`src/rtl/mixcolumns_engine.sv`:
```
// AES MixColumns / InvMixColumns engine.
// A 128-bit state is buffered on acceptance, transformed LANES columns per
// cycle in place, then held on the output until the downstream handshake.
module mixcolumns_engine #(
    parameter int unsigned LANES = 4
) (
    input  logic         clk,
    input  logic         rst_n,
    input  logic         in_valid,
    output logic         in_ready,
    input  logic         in_inv,
    input  logic [127:0] in_state,
    output logic         out_valid,
    input  logic         out_ready,
    output logic [127:0] out_state,
    output logic         busy
);

    localparam int unsigned N  = 4 / LANES;
    localparam int unsigned GW = (N > 1) ? $clog2(N) : 1;

    if (LANES != 1 && LANES != 2 && LANES != 4) begin : g_bad_lanes
        $error("mixcolumns_engine: LANES must be 1, 2 or 4");
    end

    typedef enum logic [1:0] {StIdle, StBusy, StDone} state_e;

    state_e          state_q, state_d;
    logic [GW-1:0]   grp_q, grp_d;
    logic [127:0]    buf_q, buf_d;
    logic            mode_q, mode_d;
    logic            in_ready_q, in_ready_d;
    logic            out_valid_q, out_valid_d;
    logic            busy_q, busy_d;

    logic [31:0]     cols     [4];
    logic [31:0]     ncol     [4];
    logic [1:0]      col_idx  [LANES];
    logic [31:0]     col_in   [LANES];
    logic [31:0]     col_fwd  [LANES];
    logic [31:0]     col_inv  [LANES];
    logic [31:0]     col_out  [LANES];
    logic [127:0]    buf_busy;

    function automatic logic [7:0] xt(input logic [7:0] x);
        return {x[6:0], 1'b0} ^ (x[7] ? 8'h1b : 8'h00);
    endfunction

    function automatic logic [31:0] fwd_mix(input logic [31:0] c);
        logic [7:0] a  [4];
        logic [7:0] m2 [4];
        logic [31:0] o;
        o = '0;
        for (int i = 0; i < 4; i++) begin
            a[i]  = c[31-8*i -: 8];
            m2[i] = xt(a[i]);
        end
        for (int r = 0; r < 4; r++) begin
            o[31-8*r -: 8] = m2[r] ^ (m2[(r+1)%4] ^ a[(r+1)%4]) ^ a[(r+2)%4] ^ a[(r+3)%4];
        end
        return o;
    endfunction

    function automatic logic [31:0] inv_mix(input logic [31:0] c);
        logic [7:0] a [4];
        logic [7:0] m9 [4];
        logic [7:0] mb [4];
        logic [7:0] md [4];
        logic [7:0] me [4];
        logic [7:0] x2, x4, x8;
        logic [31:0] o;
        o = '0;
        for (int i = 0; i < 4; i++) begin
            a[i]  = c[31-8*i -: 8];
            x2    = xt(a[i]);
            x4    = xt(x2);
            x8    = xt(x4);
            m9[i] = x8 ^ a[i];
            mb[i] = x8 ^ x2 ^ a[i];
            md[i] = x8 ^ x4 ^ a[i];
            me[i] = x8 ^ x4 ^ x2;
        end
        for (int r = 0; r < 4; r++) begin
            o[31-8*r -: 8] = me[r] ^ mb[(r+1)%4] ^ md[(r+2)%4] ^ m9[(r+3)%4];
        end
        return o;
    endfunction

    for (genvar c = 0; c < 4; c++) begin : g_cols
        assign cols[c] = buf_q[127-32*c -: 32];
    end

    // One column unit per lane; both modes computed, mode_q picks the result.
    for (genvar l = 0; l < LANES; l++) begin : g_lane
        if (N == 1) begin : g_fixed
            assign col_idx[l] = 2'(l);
        end else begin : g_mux
            assign col_idx[l] = 2'(32'(grp_q) * LANES + 32'(l));
        end
        assign col_in[l]  = cols[col_idx[l]];
        assign col_fwd[l] = fwd_mix(col_in[l]);
        assign col_inv[l] = inv_mix(col_in[l]);
        assign col_out[l] = mode_q ? col_inv[l] : col_fwd[l];
    end

    // Write the transformed group back into its column slots.
    always_comb begin
        for (int c = 0; c < 4; c++) begin
            ncol[c] = cols[c];
        end
        for (int l = 0; l < LANES; l++) begin
            ncol[col_idx[l]] = col_out[l];
        end
        buf_busy = {ncol[0], ncol[1], ncol[2], ncol[3]};
    end

    // Next-state and registered-output decode.
    always_comb begin
        state_d = state_q;
        grp_d   = grp_q;
        buf_d   = buf_q;
        mode_d  = mode_q;
        unique case (state_q)
            StIdle: begin
                if (in_valid && in_ready_q) begin
                    buf_d   = in_state;
                    mode_d  = in_inv;
                    grp_d   = '0;
                    state_d = StBusy;
                end
            end
            StBusy: begin
                buf_d = buf_busy;
                if (grp_q == GW'(N - 1)) begin
                    grp_d   = '0;
                    state_d = StDone;
                end else begin
                    grp_d = grp_q + GW'(1);
                end
            end
            StDone: begin
                if (out_ready) begin
                    state_d = StIdle;
                end
            end
            default: state_d = StIdle;
        endcase
        in_ready_d  = (state_d == StIdle);
        out_valid_d = (state_d == StDone);
        busy_d      = (state_d == StBusy) || (state_d == StDone);
    end

    // State and output registers; reset discards any in-flight block.
    always_ff @(posedge clk or negedge rst_n) begin
        if (!rst_n) begin
            state_q     <= StIdle;
            grp_q       <= '0;
            buf_q       <= '0;
            mode_q      <= 1'b0;
            in_ready_q  <= 1'b0;
            out_valid_q <= 1'b0;
            busy_q      <= 1'b0;
        end else begin
            state_q     <= state_d;
            grp_q       <= grp_d;
            buf_q       <= buf_d;
            mode_q      <= mode_d;
            in_ready_q  <= in_ready_d;
            out_valid_q <= out_valid_d;
            busy_q      <= busy_d;
        end
    end

    assign in_ready  = in_ready_q;
    assign out_valid = out_valid_q;
    assign busy      = busy_q;
    // Partial results in the buffer are never exposed.
    assign out_state = out_valid_q ? buf_q : '0;

endmodule

```
`config.mk`:
```
export PLATFORM = asap7
export DESIGN_NAME = mixcolumns_engine
export DESIGN_NICKNAME = d
export VERILOG_FILES = /design/src/rtl/mixcolumns_engine.sv
export SDC_FILE = /design/constraint.sdc
export NUM_CORES = 1
export LEC_CHECK = 0
export ABC_AREA = 1
export BUFFER_PORTS_ARGS = -buffer_cell BUFx2_ASAP7_75t_R
export CORE_AREA = 1 1 27.3 27.5
export CORNER = TC
export CTS_CLUSTER_DIAMETER = 50
export CTS_CLUSTER_SIZE = 40
export DETAILED_ROUTE_END_ITERATION = 10
export DIE_AREA = 0 0 28.3 28.5
export PLACE_DENSITY = 0.8
export SYNTH_ARGS = -nofsm -noshare
export SYNTH_HDL_FRONTEND = slang
export SYNTH_SLANG_ARGS = --single-unit
```
`constraint.sdc`:
```
# times in ps, capacitances in fF
create_clock -name clk -period 320 [get_ports clk]
set_input_delay 32 -clock clk [delete_from_list [all_inputs] [get_ports clk]]
set_output_delay 32 -clock clk [all_outputs]
set_load 0.5 [all_outputs]
```
==> results of run 1 <==
-- metrics by stage --
stage / setup slack, ps / hold WS [ps] / instance area (um^2) / std cells
after floorplan: -17.79 / 10.84 / 389.2 / 2868
after global placement: -16.87 / 48.99 / 444.7 / 3654
after detailed placement: -24.30 / 49.15 / 444.7 / 3654
after CTS: -21.32 / 0.07865 / 483.5 / 4025
after global routing: -33.35 / -0.2727 / 496.5 / 4097
final: -32.21 / 0.1639 / 496.5 / 4097
-- synth_stat cells, types with 52 or more instances --
| library cell | instances |
|---|---|
| AO21x1 | 207 |
| AOI21x1 | 154 |
| BUFx2 | 137 |
| DFFASRHQNx1 | 133 |
| INVx1 | 142 |
| NAND2x1 | 86 |
| NOR2x1 | 177 |
| OA21x2 | 62 |
| OAI21x1 | 57 |
| XNOR2x2 | 182 |
| XOR2x1 | 52 |
| XOR2x2 | 1106 |
-- cell families (layout without fill, tap and decap cells) --
| kind of cell | Yosys count | in the layout |
|---|---|---|
| AOI/OAI and AO/OA | 576 | 576 |
| buffers and inverters | 362 | 1348 |
| xor gates and xnor gates | 1347 | 1347 |
| and+or+nand+nor | 317 | 317 |
| DFF | 133 | 133 |
| other | 1 | 133 |
-- registers in the layout (all words and copies together) (netlist names) --
register and cells:
buf_q 128, out_valid 1, in_ready 1, state_q 1, mode_q 1, busy 1
-- worst min-delay path, stage by stage --
cell	delay [ps]
BUFx2	13
BUFx4	30
BUFx6f	33
-- cell type report --
| cell class | count | share of cell area, % |
|---|---|---|
| flip-flops and latches | 133 | 10.15 |
| repair buffers | 1175 | 21.99 |
| tie cells | 133 | 1.172 |
| inverters | 143 | 1.313 |
| clock buffers | 28 | 1.365 |
| clock inverters | 2 | 0.02937 |
| well taps | 243 | 1.427 |
| multi-input cells | 2240 | 62.54 |
-- how the worst max path moves through the flow --
| stage | from | endpoint | slack, ps | cells past startpoint |
|---|---|---|---|---|
| after floorplan | buf_q[119] | buf_q[125] | -18 | 8 |
| after global placement | buf_q[86] | buf_q[92] | -17 | 9 |
| after detailed placement | buf_q[86] | buf_q[92] | -24 | 9 |
| after CTS | buf_q[111] | buf_q[109] | -21 | 9 |
| after global routing | buf_q[111] | buf_q[116] | -33 | 9 |
| final | buf_q[111] | buf_q[116] | -32 | 9 |
-- metal layers --
layer	global-route usage, %	share of wire, %	up-vias
M3	37.67	51	3316
M7	0.07533	0.053	-
M4	5.381	15	535
M5	5.407	5.3	14
M6	0	0.091	4
M2	36.87	28	17620
M1	-	-	10550
-- repair_timing --
action | CTS | global route
resized for setup | 109 | 90
hold endpoints to repair | 174 | 0
setup endpoints to repair | 235 | 225
pin swaps | 200 | 153
setup buffers | 92 | 68
hold buffers | 250 | 0
cloned | 1 | 12
==> reports/metrics.yaml, run 1 <==
clock_network:
  cts_sinks: 133
  clockBufferDepth: 2
  cts_tree: "done"
  cts-root-buf: "BUFx8"
  h-tree-depth: 4
  insertion_delay_ps: 88
  cts_made_buffers: 17
  path_clk_slew_ps: 15
setup_path:
  reg2reg_slack_ps: -32
  rr_worst_depth: 9
  startpoint_type: "flop"
  crit_family: "XOR/XNOR gates"
  crit_top_cell: "XOR2x2"
  critPathMaxStageDelay_ps: 66
  cp_slowest_cell: "DFFASRHQNx1"
  reg2reg_to: "buf_q[116]"
  worstPathArrival_ps: 411
  crit_type: "reg -> reg"
  r2r_start: "buf_q[111]"
  crit_buf_inv: 2
  crit_path_end_kind: "flop"
  path_max_fanout: 6
  worstPathCellList: "BUFx6f, XOR2x2, BUFx3, XOR2x2, XOR2x2, XOR2x2, AO21x1, OA21x2, OAI22x1"
  required_ps: 378
timing:
  rsz0062_at_grt: "true"
  fmaxAchievable_ghz: 2.839
  skew_ps: 9.632
  finalHoldViolations: 0
  fin_crit_sh_pct: 110.1
  fin_ws_ps: -32.21
  worstMarginPinSlew_ps: 247.9
  period_needed_ps: 352.2
  maxSlewHeadroom_pct: 22.54
  fin_setup_tns_ps: -1775
  slew_viol_final: 0
  setup_viol: 138
global_routing:
  grt_usage_pct: 17.59
  overflow: 0
  grt_max_degree: 141
  grt_pass1_vias: 28150
  grt_pass1_wl_mm: 17.30
die:
  fp.dieH_um: 28.50
  core_um2: 687.3
  io_pins: 264
  num_rows: 97
  die-area_um2: 806.6
  die_w_um: 28.30
  initial_utilization_pct: 55.74
drt:
  routed-via-count: 32030
  post_drt_wl_per_cell_um: 3.236
  dr_wl_m4_mm: 2.017
  drtIter0Drc: 568
  drt_first_pass_iters: 4
  wl_m3_mm: 6.752
  viasPerCell: 7.819
  m2Wirelength_mm: 3.767
  ant_nets: 0
  drcViolationCount: 0
  finalWirelength_mm: 13.26
logic_synthesis:
  yosysTopAreaCell: "XOR2x2"
  seq_area_frac_synth_pct: 13.16
  avgSynthCellArea_um2: 0.1400
  synth_area_leaders: "XOR2x2 46%, DFFASRHQNx1 13%, XNOR2x2 7.6%"
  synth_cells: 2736
  synthAdderAreaFrac_pct: 0
  synthArstFlopShare_pct: 100.0
  synth_comb_area_leader: "XOR/XNOR gates"
  synth_compound_area_share_pct: 16.37
  synthFlopType: "DFFASRHQNx1"
  ys_ff_latch: 133
  ys_warn_count: 1
  synth_cell_types: 32
  synth-simple-area-share_pct: 7.238
  synth_top_area_share_pct: 46.30
  mappedNetlistArea_um2: 383.1
  synth_xor_xnor_area_share_pct: 56.61
finish:
  fillers: 2430
  seqCellArea_um2: 50.42
  drive_above_1_share_pct: 69.38
  mostFrequentLayoutCells: "1106 x XOR2x2, 531 x BUFx3, 493 x BUFx2"
  multi_input_area_um2: 310.5
  syn2layout_area_growth_pct: 29.60
  diodes: 0
  final_common_cell: "XOR2x2"
  post-route-util_pct: 72.24
  layout.nets: 3976
worst_hold_path:
  hold_class: "in -> async"
place:
  port_buffers: 263
  gp_congestion: 0.6581
  dpl.hpwl_mm: 8.670
run_status:
  status: "finished, violations left"
  violations: "negative setup slack"
job:
  drv_cap: 0
Power of run 1 is not shown: default switching activity piles up to over one toggle a cycle in this logic, so the estimate is an artifact.
==> run 2: changes to the inputs <==
Settings changed: CORE_AREA 1 1 27.3 27.5 to 3 3 29.3 29.5, DIE_AREA 0 0 28.3 28.5 to 0 0 32.3 32.5, SKIP_LAST_GASP set to 1.
==> reports/metrics.yaml, run 2 (synthesis gave the netlist of run 1 again) <==
clock_network:
  cts_sinks: 133
  path_clk_slew_ps: 13
  cts_made_buffers: 17
  cts-root-buf: "BUFx8"
  h-tree-depth: 4
  cts_tree: "done"
  clockBufferDepth: 2
  insertion_delay_ps: 88
place:
  placed_cells: 3657
  port_buffers: 263
  gp_congestion: 0.6567
  dp_slack_ps: -29.77
  dpl.hpwl_mm: 9.226
die:
  num_rows: 97
  core_um2: 687.3
  io_pins: 264
  initial_utilization_pct: 55.74
  fp.dieH_um: 32.50
  die_w_um: 32.30
  die-area_um2: 1050
timing:
  worstMarginPinSlew_ps: 328.0
  fin_ws_ps: -62.39
  finalHoldViolations: 0
  fmaxAchievable_ghz: 2.615
  period_needed_ps: 382.4
  maxSlewHeadroom_pct: -2.499
  fin_setup_tns_ps: -2875
  skew_ps: 9.669
  rsz0062_at_grt: "true"
  slew_viol_final: 12
  fin_crit_sh_pct: 119.5
  setup_viol: 156
worst_hold_path:
  hold_class: "in -> reg"
drt:
  finalWirelength_mm: 13.52
  post_drt_wl_per_cell_um: 3.287
  ant_nets: 0
  routed-via-count: 31980
  drcViolationCount: 0
  drtIter0Drc: 573
  drt_first_pass_iters: 4
  viasPerCell: 7.772
setup_path:
  worstPathArrival_ps: 457
  startpoint_type: "flop"
  rr_worst_depth: 7
  path_max_fanout: 55
  crit_type: "reg -> reg"
  r2r_start: "out_valid"
  required_ps: 395
  reg2reg_slack_ps: -62
  reg2reg_to: "buf_q[101]"
  cp-endpoint: "buf_q[101]"
  crit_path_end_kind: "flop"
  startpoint: "out_valid"
job:
  drv_cap: 0
run_status:
  violations: "max-slew violations, negative setup slack"
  status: "finished, violations left"
global_routing:
  grt_pass1_wl_mm: 17.95
  grt_usage_pct: 13.92
  grt_max_degree: 111
  grt_pass1_vias: 28160
  overflow: 0
finish:
  largest_register_ffs: 128
  post_layout_nonfiller_instances: 4115
  layout.nets: 3993
  drive_above_1_share_pct: 68.52
  seqCellArea_um2: 50.42
  syn2layout_area_growth_pct: 28.83
  regMostFlops: "buf_q"
  diodes: 0
  fillers: 2412
  multi_input_area_um2: 309.1
  post-route-util_pct: 71.81
  mostFrequentLayoutCells: "1106 x XOR2x2, 539 x BUFx3, 525 x BUFx2"
  final_common_cell: "XOR2x2"
run 2: per-layer routing:
| layer | vias to the layer above | track usage (%) | share of wire (%) | routed length, um |
|---|---|---|---|---|
| M1 | 10570 | - | - | - |
| M2 | 17360 | 28.80 | 28 | 3805 |
| M3 | 3470 | 29.02 | 50 | 6723 |
| M4 | 563 | 5.540 | 17 | 2292 |
| M5 | 12 | 4.174 | 5.1 | 688 |
| M6 | 4 | 0 | 0.059 | 8 |
| M7 | - | 0.01047 | 0.044 | 6 |
run 2: how the worst min path moves through the flow:
stage / depth (start not counted) / start / to / slack, ps
global route: 5 / in_state[63] / buf_q[63] / 0.8
CTS: 5 / in_state[2] / buf_q[2] / 0.03
detailed placement: 1 / rst_n / buf_q[80] / 32
floorplan: 0 / rst_n / buf_q[0] / 11
finish: 5 / in_state[63] / buf_q[63] / 5
global placement: 1 / rst_n / buf_q[80] / 32
run 2: repair_timing:
item / in CTS / in global routing
gates resized for setup: 46 / 82
setup buffers: 91 / 68
endpoints found under the setup margin: 214 / 188
hold buffers: 260 / 1
endpoints found under the hold margin: 171 / 1
pin swaps: 160 / 152
gates cloned: 4 / 8
run 2: layout make-up:
cell class                 count  share of cell area [%]
clock buffer                  26                   1.335
tie                          133                   1.179
timing repair buffer        1191                   21.81
sequential                   133                   10.21
clock inverter                 5                 0.08862
multi-input combinational   2241                   62.63
tap                          243                   1.436
inverter                     143                   1.309
run 2: per-stage QoR:
stage	hold slack, ps	area (um^2)
detailed placement	31.94	444.1
global route	0.7586	493.6
CTS	0.03345	481.5
global placement	31.72	444.1
floorplan	10.84	389.2
finish	4.895	493.6
run 2: critical path: stages, from the launching register on:
cell,delay (ps)
DFFASRHQNx1,64
BUFx6f,25
BUFx3,21
BUFx12f,20
AND3x4,36
BUFx24,32
AO21x1,64
AO21x2,27
Power of run 2 is left out for the same reason.
==> run 3: changes to the inputs <==
Settings changed: GPL_TIMING_DRIVEN set to 1, SKIP_LAST_GASP 1 to not set.
==> reports/metrics.yaml, run 3 (synthesis gave the netlist of run 1 again) <==
global_routing:
  grt_pass1_wl_mm: 17.96
  grt_usage_pct: 13.93
  grt_pass1_vias: 28160
  grt_max_degree: 111
  overflow: 0
setup_path:
  worstPathCellList: "XOR2x2, XOR2x2, XOR2x2, XOR2x2, XOR2x1, AOI21x1, AOI21x1, OAI21x1"
  startpoint_type: "flop"
  crit_type: "reg -> reg"
  crit_buf_inv: 0
  path_max_fanout: 4
  required_ps: 381
  crit_top_cell: "XOR2x2"
  crit_path_end_kind: "flop"
  crit_family: "XOR/XNOR gates"
  cp_slowest_cell: "DFFASRHQNx1"
  worstPathArrival_ps: 410
  critPathMaxStageDelay_ps: 79
timing:
  maxSlewHeadroom_pct: -4.652
  period_needed_ps: 349.1
  fin_setup_tns_ps: -1597
  skew_ps: 9.094
  fin_ws_ps: -29.12
  rsz0062_at_grt: "true"
  hold-worst-slack_ps: 4.876
  worstMarginPinSlew_ps: 334.9
  setup_viol: 123
  fin_crit_sh_pct: 109.1
  finalHoldViolations: 0
  slew_viol_final: 27
  fmaxAchievable_ghz: 2.864
finish:
  final_common_cell: "XOR2x2"
  diodes: 0
  post-route-util_pct: 71.71
  seqCellArea_um2: 50.42
  largest_register_ffs: 128
  fillers: 2383
  drive_above_1_share_pct: 68.52
  syn2layout_area_growth_pct: 28.65
  regMostFlops: "buf_q"
  layout.nets: 3987
  multi_input_area_um2: 309.3
  post_layout_nonfiller_instances: 4109
  mostFrequentLayoutCells: "1106 x XOR2x2, 539 x BUFx3, 521 x BUFx2"
run_status:
  status: "finished, violations left"
  violations: "max-slew violations, negative setup slack"
job:
  drv_cap: 0
die:
  io_pins: 264
  fp.dieH_um: 32.50
  initial_utilization_pct: 55.74
  die-area_um2: 1050
  core_um2: 687.3
  num_rows: 97
  die_w_um: 32.30
clock_network:
  path_clk_slew_ps: 17
  cts_tree: "done"
  cts_made_buffers: 17
  insertion_delay_ps: 87
  clockBufferDepth: 2
  cts_sinks: 133
  h-tree-depth: 4
  cts-root-buf: "BUFx8"
place:
  placed_cells: 3657
  dpl.hpwl_mm: 9.226
  gp_congestion: 0.6567
  port_buffers: 263
drt:
  drt_first_pass_iters: 4
  finalWirelength_mm: 13.31
  post_drt_wl_per_cell_um: 3.239
  viasPerCell: 7.842
  drtIter0Drc: 549
  routed-via-count: 32220
  ant_nets: 0
  drcViolationCount: 0
worst_hold_path:
  hold_class: "in -> reg"
[run 3: changes by cell type in the layout (fill, tap and decap cells not counted), sizes merged]
| cell | previous run | this run |
|---|---|---|
| BUF | 1217 | 1211 |
[run 3: worst min-delay path, cell delays in order]
cell,delay (ps)
BUFx2,16
BUFx2,17
BUFx2,18
AOI21x1,11
OAI22x1,9
[run 3: repair_timing]
action	4_1_cts	5_1_grt
setup endpoints to repair	214	185
resized for setup	48	92
hold buffers	260	1
endpoints found under the hold margin	171	1
cloned	4	6
pin swaps	163	177
setup buffers	91	65
[run 3: final timing paths]
kind                        startpoint          to  slack, ps  cells after the start
max                         buf_q[103]  buf_q[100]        -29                      8
min                        in_state[2]    buf_q[2]          5                      5
min reg2reg                  buf_q[18]   buf_q[18]         79                      2
min in group asynchronous        rst_n   buf_q[64]          6                      5
max reg2reg                 buf_q[103]  buf_q[100]        -29                      8
max in group asynchronous        rst_n   buf_q[23]        188                      5
[run 3: area by class of cell]
class / count / area share [%]
multi-input cells: 2241 / 62.75
repair buffers: 1185 / 21.66
flip-flops and latches: 133 / 10.23
well taps: 243 / 1.438
clock buffers: 26 / 1.337
inverters: 143 / 1.313
tie cells: 133 / 1.180
clock inverters: 5 / 0.08874
[run 3: through the flow]
stage          cell area (um^2)  setup slack, ps
3_5_place_dp              444.1           -29.77
2_1_floorplan             389.2           -17.79
4_1_cts                   481.6           -21.94
3_3_place_gp              444.1           -23.26
5_1_grt                   492.9           -30.06
6_report                  492.9           -29.12
[run 3: routing by layer]
layer	wire length, um	vias up	GRT usage (%)
M7	2	-	0.01047
M6	25	2	0
M5	662	20	4.214
M4	2253	509	5.478
M3	6590	3497	28.95
M2	3774	17630	28.94
M1	-	10570	-
Power of run 3 is left out for the same reason.
